**src/rtl/timer.sv**
```systemverilog
`default_nettype none
`timescale 1ns/1ps
// ============================================================================
//  Module   : timer
//  Purpose  : Memory-mapped 32-bit timer/compare peripheral with a prescaler,
//             sticky match flag and level interrupt. Defining TIMER_CAPTURE_EN
//             adds the cap_in capture input and the CAP register.
//  Revision : 1.0 - initial release
// ============================================================================
module timer #(
    parameter int          PRESC_W     = 16,
    parameter int unsigned RESET_PRESC = 0
) (
    input  logic        clk,
    input  logic        rst_n,
    input  logic [4:0]  addr,
    input  logic        ren,
    output logic [31:0] rdata,
    output logic        rd_valid,
    input  logic        wen,
    input  logic [31:0] wdata,
    input  logic [3:0]  wmask,
`ifdef TIMER_CAPTURE_EN
    input  logic        cap_in,
`endif
    output logic        irq
);

    localparam logic [2:0] REG_CTRL   = 3'd0;
    localparam logic [2:0] REG_PRESC  = 3'd1;
    localparam logic [2:0] REG_COUNT  = 3'd2;
    localparam logic [2:0] REG_CMP    = 3'd3;
    localparam logic [2:0] REG_STATUS = 3'd4;
    localparam logic [2:0] REG_CAP    = 3'd5;

    function automatic logic [31:0] merge_bytes(input logic [31:0] old_v,
                                                input logic [31:0] new_v,
                                                input logic [3:0]  mask);
        logic [31:0] res;
        for (int b = 0; b < 4; b++) begin
            res[8*b +: 8] = mask[b] ? new_v[8*b +: 8] : old_v[8*b +: 8];
        end
        return res;
    endfunction

    logic [2:0]         ctrl_q,  ctrl_d;
    logic [PRESC_W-1:0] presc_q, presc_d;
    logic [PRESC_W-1:0] pcnt_q,  pcnt_d;
    logic [31:0]        count_q, count_d;
    logic [31:0]        cmp_q,   cmp_d;
    logic               match_q, match_d;
    logic [31:0]        rdata_q, rdata_d;
    logic               rd_valid_q;
    logic               irq_q,   irq_d;

    logic        tick;
    logic        match_evt;
    logic        wr_ctrl, wr_presc, wr_count, wr_cmp, wr_status;
    logic        status_clr0;
    logic        capt_flag;
    logic [31:0] cap_val;
    logic [31:0] rd_mux;
    logic        unused_addr;

    assign unused_addr = ^addr[1:0];

`ifdef TIMER_CAPTURE_EN
    logic        sync1_q, sync2_q, sync3_q;
    logic [31:0] cap_q, cap_d;
    logic        capt_q, capt_d;
    logic        cap_rise;

    assign cap_rise  = sync2_q & ~sync3_q;
    assign capt_flag = capt_q;
    assign cap_val   = cap_q;

    always_comb begin
        cap_d  = cap_rise ? count_q : cap_q;
        capt_d = capt_q;
        if (wr_status && wmask[0] && wdata[1]) begin
            capt_d = 1'b0;
        end
        if (cap_rise) begin
            capt_d = 1'b1;
        end
    end

    always_ff @(posedge clk) begin
        if (!rst_n) begin
            sync1_q <= 1'b0;
            sync2_q <= 1'b0;
            sync3_q <= 1'b0;
            cap_q   <= '0;
            capt_q  <= 1'b0;
        end else begin
            sync1_q <= cap_in;
            sync2_q <= sync1_q;
            sync3_q <= sync2_q;
            cap_q   <= cap_d;
            capt_q  <= capt_d;
        end
    end
`else
    assign capt_flag = 1'b0;
    assign cap_val   = '0;
`endif

    always_comb begin
        wr_ctrl     = wen && (addr[4:2] == REG_CTRL);
        wr_presc    = wen && (addr[4:2] == REG_PRESC);
        wr_count    = wen && (addr[4:2] == REG_COUNT);
        wr_cmp      = wen && (addr[4:2] == REG_CMP);
        wr_status   = wen && (addr[4:2] == REG_STATUS);
        status_clr0 = wr_status && wmask[0] && wdata[0];

        tick      = ctrl_q[0] && (pcnt_q == presc_q);
        match_evt = tick && (count_q == cmp_q);

        ctrl_d = ctrl_q;
        if (wr_ctrl) begin
            ctrl_d = 3'(merge_bytes({29'b0, ctrl_q}, wdata, wmask));
        end

        presc_d = presc_q;
        if (wr_presc) begin
            presc_d = PRESC_W'(merge_bytes(32'(presc_q), wdata, wmask));
        end

        if (!ctrl_q[0] || wr_presc || tick) begin
            pcnt_d = '0;
        end else begin
            pcnt_d = pcnt_q + 1'b1;
        end

        // A software write to COUNT overrides any tick in the same cycle.
        count_d = count_q;
        if (tick) begin
            count_d = (match_evt && ctrl_q[1]) ? 32'd0 : count_q + 32'd1;
        end
        if (wr_count) begin
            count_d = merge_bytes(count_q, wdata, wmask);
        end

        cmp_d = cmp_q;
        if (wr_cmp) begin
            cmp_d = merge_bytes(cmp_q, wdata, wmask);
        end

        match_d = match_q;
        if (status_clr0) begin
            match_d = 1'b0;
        end
        if (match_evt) begin
            match_d = 1'b1;
        end

        irq_d = (match_q | capt_flag) & ctrl_q[2];
    end

    always_comb begin
        rd_mux = '0;
        case (addr[4:2])
            REG_CTRL:   rd_mux = {29'b0, ctrl_q};
            REG_PRESC:  rd_mux = 32'(presc_q);
            REG_COUNT:  rd_mux = count_q;
            REG_CMP:    rd_mux = cmp_q;
            REG_STATUS: rd_mux = {30'b0, capt_flag, match_q};
            REG_CAP:    rd_mux = cap_val;
            default:    rd_mux = '0;
        endcase
        rdata_d = ren ? rd_mux : rdata_q;
    end

    always_ff @(posedge clk) begin
        if (!rst_n) begin
            ctrl_q     <= '0;
            presc_q    <= PRESC_W'(RESET_PRESC);
            pcnt_q     <= '0;
            count_q    <= '0;
            cmp_q      <= '1;
            match_q    <= 1'b0;
            rdata_q    <= '0;
            rd_valid_q <= 1'b0;
            irq_q      <= 1'b0;
        end else begin
            ctrl_q     <= ctrl_d;
            presc_q    <= presc_d;
            pcnt_q     <= pcnt_d;
            count_q    <= count_d;
            cmp_q      <= cmp_d;
            match_q    <= match_d;
            rdata_q    <= rdata_d;
            rd_valid_q <= ren;
            irq_q      <= irq_d;
        end
    end

    assign rdata    = rdata_q;
    assign rd_valid = rd_valid_q;
    assign irq      = irq_q;

endmodule
`default_nettype wire

```
**config.mk**
```make
export PLATFORM = ihp-sg13g2
export DESIGN_NAME = timer
export DESIGN_NICKNAME = d
export VERILOG_FILES = /design/src/rtl/timer.sv
export SDC_FILE = /design/constraint.sdc
export NUM_CORES = 1
export LEC_CHECK = 0
export ABC_AREA = 1
export BUFFER_PORTS_ARGS = -buffer_cell sg13g2_buf_4
export CORE_MARGIN = 17
export CORE_UTILIZATION = 50
export DETAILED_ROUTE_END_ITERATION = 10
export PLACE_DENSITY = 0.7
export REMOVE_ABC_BUFFERS = 1
export SKIP_LAST_GASP = 1
export SLEW_MARGIN = 20
export SYNTH_ARGS = -nofsm -noshare
export SYNTH_HDL_FRONTEND = slang
export SYNTH_SLANG_ARGS = --single-unit
```
**constraint.sdc**
```tcl
create_clock -name clk -period 2.33 [get_ports clk]
set_input_delay 0.233 -clock clk [delete_from_list [all_inputs] [get_ports clk]]
set_output_delay 0.233 -clock clk [all_outputs]
set_load 0.005 [all_outputs]
```
==> results of run 1 <==
-- report_power, final --
part           internal [mW]  total (mW)  switching (mW)
sequential              3.13        3.17          0.0382
clock                   2.04        2.89           0.849
combinational          0.134       0.327           0.193
total                   5.31        6.39            1.08
-- critical path, cell delays in order, from the launching register on --
cell and delay, ns:
dfrbpq_2 0.19, nand3_1 0.12, nor3_2 0.16, nand4_1 0.20, nor3_2 0.15, nand4_1 0.20
nor3_2 0.16, nand4_1 0.18, nor3_2 0.13, nand4_1 0.11, buf_2 0.13, nor3_2 0.15
nand3_1 0.13, nand2_1 0.07, nand2_2 0.05, nand2_2 0.04, a21oi_2 0.05
-- cells by family (layout without fill, tap and decap cells) --
family | Yosys count | in the layout | share of synthesized area
DFF | 134 | 134 | 0.503
AOI/OAI and AO/OA | 299 | 299 | 0.225
xor gates and xnor gates | 30 | 30 | 0.0334
other | 1 | 134 | 0.000556
and+or+nand+nor | 239 | 239 | 0.157
buffers and inverters | 174 | 347 | 0.0813
-- final timing paths --
check                 to  cells past startpoint  slack (ns)        from
max reg2reg  count_q[31]                     16       -0.03  count_q[0]
max          count_q[31]                     16       -0.03  count_q[0]
min reg2reg          irq                      1        0.28   ctrl_q[2]
min           presc_q[7]                      3        0.04    wdata[7]
-- synth_stat cells (all sizes together) --
cell,n,share of area
xnor2,15,0.017
nand4,17,0.014
xor2,15,0.017
a22oi,41,0.034
buf,49,0.029
nor4,12,0.010
a21oi,130,0.091
o21ai,102,0.071
and3,1,0.00097
dfrbpq,134,0.50
and2,3,0.0021
nor2,51,0.029
nand2b,8,0.0056
nor2b,6,0.0044
nand2,77,0.043
nor3,23,0.019
inv,125,0.052
tiehi,1,0.00056
nand3b,4,0.0039
nand3,37,0.026
a221oi,26,0.029
-- flip-flops by register name, summed over array words and instances (netlist names) --
register  count
irq           1
count_q      32
presc_q      16
rdata        32
ctrl_q        3
rd_valid      1
cmp_q        32
match_q       1
pcnt_q       16
-- layout make-up --
class | count | area, um2 | share of cell area
Sequential cell | 134 | 6570 | 0.387
Timing Repair Buffer | 167 | 1780 | 0.105
Tie cell | 134 | 973 | 0.0572
Clock inverter | 6 | 32.7 | 0.00192
Multi-Input combinational cell | 568 | 5450 | 0.321
Clock buffer | 49 | 1500 | 0.0885
Inverter | 125 | 684 | 0.0402
-- through the flow --
stage	util	cells	hold WS [ns]	setup TNS [ns]
after floorplan	-	961	0.264	0
after global placement	0.598	1113	0.283	0
after detailed placement	0.598	1113	0.280	0
after CTS	0.658	1168	0.0185	0
after global routing	0.664	1183	0.0357	-0.794
final	0.664	1183	0.0407	-0.0538
-- what timing repair did --
item                                    in CTS  in global routing
endpoints found under the hold margin        0                  0
endpoints found under the setup margin       0                 11
gates resized for setup                      0                 14
setup buffers                                0                 15
-- layer usage --
layer	vias up	wire (um)	GRT usage
Metal1	3623	-	-
Metal2	3002	14100	0.238
Metal5	-	11	0
Metal3	144	13400	0.168
Metal4	2	958	0
==> summary.md, run 1 <==
| Metric | Value |
|---|---|
| Status | complete, but fails checks |
| Failing checks | max-fanout violations, negative setup slack |
| Total power | 6.39 mW |
| Post-detailed-routing wire length | 28,500 um |
| Max-cap violation count | 0 |
| Nets | 1,224 |
| Cts hold-fix bufs | 0 |
| IO Port Bufs | 76 |
| Pre-CTS WS | 0.0569 ns |
| Clk Latency, worst-skew pair | 0.37 ns |
| Clock skew | 0.00573 ns |
| Die area | 38,300 um2 |
| Distinct cells, synth | 29 |
| RSZ-0062 raised after global routing | true |
| DRT iter0 DRCs | 367 |
| CTS tree | done |
| Gpl congestion | 0.493 |
| Die span in y | 196 um |
| Worst setup SP type | flip-flop |
| Tapcells | 0 |
| Area of the core | 25,600 um2 |
| Mean Syn Cell Area | 14.9 um2 |
| Req. time, crit path | 2.58 ns |
| Post-route cell area | 17,000 um2 |
| DR WL/cell | 24.1 um |
| IO Pins | 79 |
| Post-synthesis sequential area ratio | 0.503 |
| Critical path endpoint category | flip-flop |
| Max_slew headroom | 0.799 |
| Commonest cells after routing, fill and taps aside | 134 x tiehi, 131 x dfrbpq_1, 129 x inv_1 |
| Clock tree sinks | 134 |
| Worst-path maximum fanout | 4 |
| Final Setup Violations | 2 |
| Initial antenna violation count | 0 |
| Tcrit/Tclk final | 1.01 |
| Chip width | 196 um |
| Data arrival, critical path | 2.61 ns |
| Root buf cell | buf_8 |
| Vias per cell | 5.72 |
| Gate Count Post-Synth | 877 |
| CTS H-tree depth | 5 |
| Layout area overhead | 30.2% |
| Crit Path Category | reg -> reg |
| Vias in the first global route | 6,972 |
| First-pass GRT wire length | 44,500 um |
| Pwr Density | 376 nW/um2 |
| Overall Global Routing Usage | 0.0996 |
| DRC violations left | 0 |
| Pleak | 643 nW |
| YS warnings | 1 |
| Clock-pin slew on the worst setup and hold paths | 0.02 ns |
| Via count | 6,771 |
| Cts bufs inserted | 49 |
| Cell row count | 42 |
| Post-synthesis cell area | 13,100 um2 |
| Deepest clock path buffer count | 3 |
| N_diodes | 0 |
| Fin crit period | 2.36 ns |
| Most common cell after layout, fill and taps aside | tiehi |
| Fillers | 1,302 |
| Max-slew violations | 0 |
| Final hold violation count | 0 |
| Placed inst area | 15,300 um2 |
| Max Clk Rate | 0.423 GHz |
| Pin count of the biggest net entering global routing | 17 |
| Initial Utilization | 0.510 |
| First-pass DRT Iterations | 4 |
| Fraction of layout instances using a drive strength above 1 | 0.128 |
| Flops & latches, synth | 134 |
| Max-fanout violation count | 1 |
| VDD IR max | 6540 uV |
| Slew @ Worst Pin | 0.504 ns |
| Detailed Place HPWL | 22,100 um |
| Post-route ant nets | 0 |
| Post-route worst setup slack | -0.0324 ns |
| GRT Residual Overflow | 0 |
| Tightest Hold Check Type | in -> reg |
No activity file was read; power rests on OpenSTA's default activity.
==> run 2, diff against run 1 <==
--- a/config.mk
+++ b/config.mk
@@ -7,10 +7,10 @@
 export LEC_CHECK = 0
 export ABC_AREA = 1
 export BUFFER_PORTS_ARGS = -buffer_cell sg13g2_buf_4
-export CORE_MARGIN = 17
-export CORE_UTILIZATION = 50
+export CORE_MARGIN = 24
+export CORE_UTILIZATION = 40
 export DETAILED_ROUTE_END_ITERATION = 10
-export PLACE_DENSITY = 0.7
+export PLACE_DENSITY = 0.57
 export REMOVE_ABC_BUFFERS = 1
 export SKIP_LAST_GASP = 1
 export SLEW_MARGIN = 20
==> summary.md, run 2 (same netlist as run 1, synthesis figures left out) <==
| Metric | Value |
|---|---|
| Die area | 52,300 um2 (+37%) |
| Initial Utilization | 0.407 (-0.103) |
| Clk Latency, worst-skew pair | 0.38 ns (about the same) |
| Deepest clock path buffer count | 3 (unchanged) |
| Post-detailed-routing wire length | 30,100 um (+5.7%) |
| Max Clk Rate | 0.442 GHz (+4.3%) |
| Detailed Place HPWL | 24,100 um (+9.1%) |
| Clock-pin slew on the worst setup and hold paths | 0.02 ns (about the same) |
| Worst setup SP type | flip-flop |
| Max-slew violations | 0 (unchanged) |
| DRT iter0 DRCs | 429 (+17%) |
| CTS H-tree depth | 5 (unchanged) |
| Cell row count | 47 (+12%) |
| GRT Residual Overflow | 0 (unchanged) |
| Gpl congestion | 0.465 (-5.6%) |
| Clock tree sinks | 134 (unchanged) |
| Slew @ Worst Pin | 0.466 ns (-0.0385 ns) |
| Worst-path maximum fanout | 4 (unchanged) |
| N_diodes | 0 (unchanged) |
| Layout area overhead | 29.8% |
| Critical Path, Cell by Cell | nand3_1 -> nor3_2 -> nand4_1 -> nor3_2 -> nand4_1 -> nor3_2 -> nand4_1 -> nor3_2 -> nand4_1 -> buf_4 -> nor3_2 -> nand3_1 -> nand2_1 -> nand2_1 -> nand2_1 -> a21oi_1 |
| Failing checks | max-fanout violations |
| Post-route ant nets | 0 (unchanged) |
| RSZ-0062 raised after global routing | true |
| Critical path endpoint category | flip-flop |
| Fillers | 1,904 (+46%) |
| First-pass DRT Iterations | 5 (+1) |
| Status | complete, but fails checks |
| Crit Path Category | reg -> reg |
| DR WL/cell | 25.5 um (+6.0%) |
| Cts bufs inserted | 49 (unchanged) |
| CP most frequent cell | nor3_2 |
| Pleak | 1030 nW (+60%) |
| CTS tree | done |
| Nets | 1,221 (-0.25%) |
| Pwr Density | 376 nW/um2 (about the same) |
| IO Pins | 79 (unchanged) |
| Vias per cell | 5.73 (+0.18%) |
| Final Core Density | 0.529 (-0.135) |
| Tightest Hold Check Type | in -> reg |
| Vias in the first global route | 6,816 (-2.2%) |
| Crit path max-delay family | simple AND/OR/NAND/NOR gates |
| IO Port Bufs | 76 (unchanged) |
| Overall Global Routing Usage | 0.0769 (-0.0227) |
| Final Setup Violations | 0 (-2) |
| Total negative slack | 0 ns (+0.0538 ns) |
| Tcrit/Tclk final | 0.972 (-0.0423) |
| First-pass GRT wire length | 45,800 um (+2.9%) |
| Cts hold-fix bufs | 0 (unchanged) |
| Max-fanout violation count | 1 (unchanged) |
| Via count | 6,766 (-0.074%) |
| Max-cap violation count | 0 (unchanged) |
| Req. time, crit path | 2.57 ns (about the same) |
| Pin count of the biggest net entering global routing | 17 (unchanged) |
| Chip width | 229 um (+17%) |
| CP Buf/Inv Count | 1 (unchanged) |
| Area of the core | 32,100 um2 (+25%) |
| Data arrival, critical path | 2.51 ns (-0.10 ns) |
| CP max stage delay | 0.19 ns (about the same) |
| Fin crit period | 2.26 ns (-0.0984 ns) |
| Max_slew headroom | 0.814 (+0.0154) |
| Commonest cells after routing, fill and taps aside | 134 x tiehi, 131 x inv_1, 131 x dfrbpq_1 |
| VDD IR max | 5850 uV (-11%) |
| Clock skew | 0.0133 ns (+0.00753 ns) |
| Tapcells | 0 (unchanged) |
| Final hold violation count | 0 (unchanged) |
| Die span in y | 229 um (+17%) |
| Initial antenna violation count | 0 (unchanged) |
| Root buf cell | buf_8 |
| Fraction of layout instances using a drive strength above 1 | 0.121 (-0.00730) |
| Sequential Area | 6570 um2 (unchanged) |
| CP max-delay cell | dfrbpq_2 |
| DRC violations left | 0 (unchanged) |
| Most common cell after layout, fill and taps aside | tiehi |
| Area of the multi-input gates | 5430 um2 (-0.43%) |
==> run 2: path summary, 6_finish.rpt <==
| path | end | start | slack (ns) | cells after the start |
|---|---|---|---|---|
| max | count_q[31] | count_q[2] | 0.07 | 16 |
| min | rd_valid | rst_n | 0.03 | 3 |
| max reg2reg | count_q[31] | count_q[2] | 0.07 | 16 |
| min reg2reg | irq | ctrl_q[2] | 0.30 | 1 |
==> run 2: repair_timing <==
action                                  CTS  global route
endpoints found under the setup margin    0            11
setup buffers                             0            11
gates resized for setup                   0             5
==> run 2: through the flow <==
step                      worst slack (ns)  power, mW  std cells  hold slack [ns]  cell area [um2]
after floorplan                     0.0635       3.33        961            0.264            13600
after global placement               0.119       3.52       1114            0.302            15300
after detailed placement            0.0500       3.52       1114            0.298            15300
after CTS                           0.0280       6.42       1169          0.00266            16900
after global routing                -0.114       6.58       1180           0.0130            17000
final                               0.0661       6.38       1180           0.0349            17000
==> run 2: area by class of cell <==
cell class,count,share of cell area
Inverter,125,0.0401
Tie cell,134,0.0574
Timing Repair Buffer,164,0.104
Multi-Input combinational cell,568,0.320
Sequential cell,134,0.388
Clock buffer,49,0.0887
Clock inverter,6,0.00193
==> run 2: worst register-to-register path: stages (launching register included) <==
cell      delay [ns]
dfrbpq_2        0.19
nand3_1         0.12
nor3_2          0.16
nand4_1         0.19
nor3_2          0.17
nand4_1         0.18
nor3_2          0.16
nand4_1         0.18
nor3_2          0.12
nand4_1         0.12
buf_4           0.11
nor3_2          0.13
nand3_1         0.12
nand2_1         0.06
nand2_1         0.05
nand2_1         0.04
a21oi_1         0.05
==> run 2: power by group <==
| part | internal, mW | switching [mW] |
|---|---|---|
| Clock | 2.04 | 0.838 |
| Sequential | 3.13 | 0.0382 |
| Combinational | 0.134 | 0.193 |
| Total | 5.31 | 1.07 |
==> run 2: per-layer routing <==
metal,vias up,wire [um],track usage
Metal2,3010,15900,0.192
Metal1,3608,-,-
Metal4,0,984,0.00160
Metal5,-,0,0
Metal3,148,13200,0.122
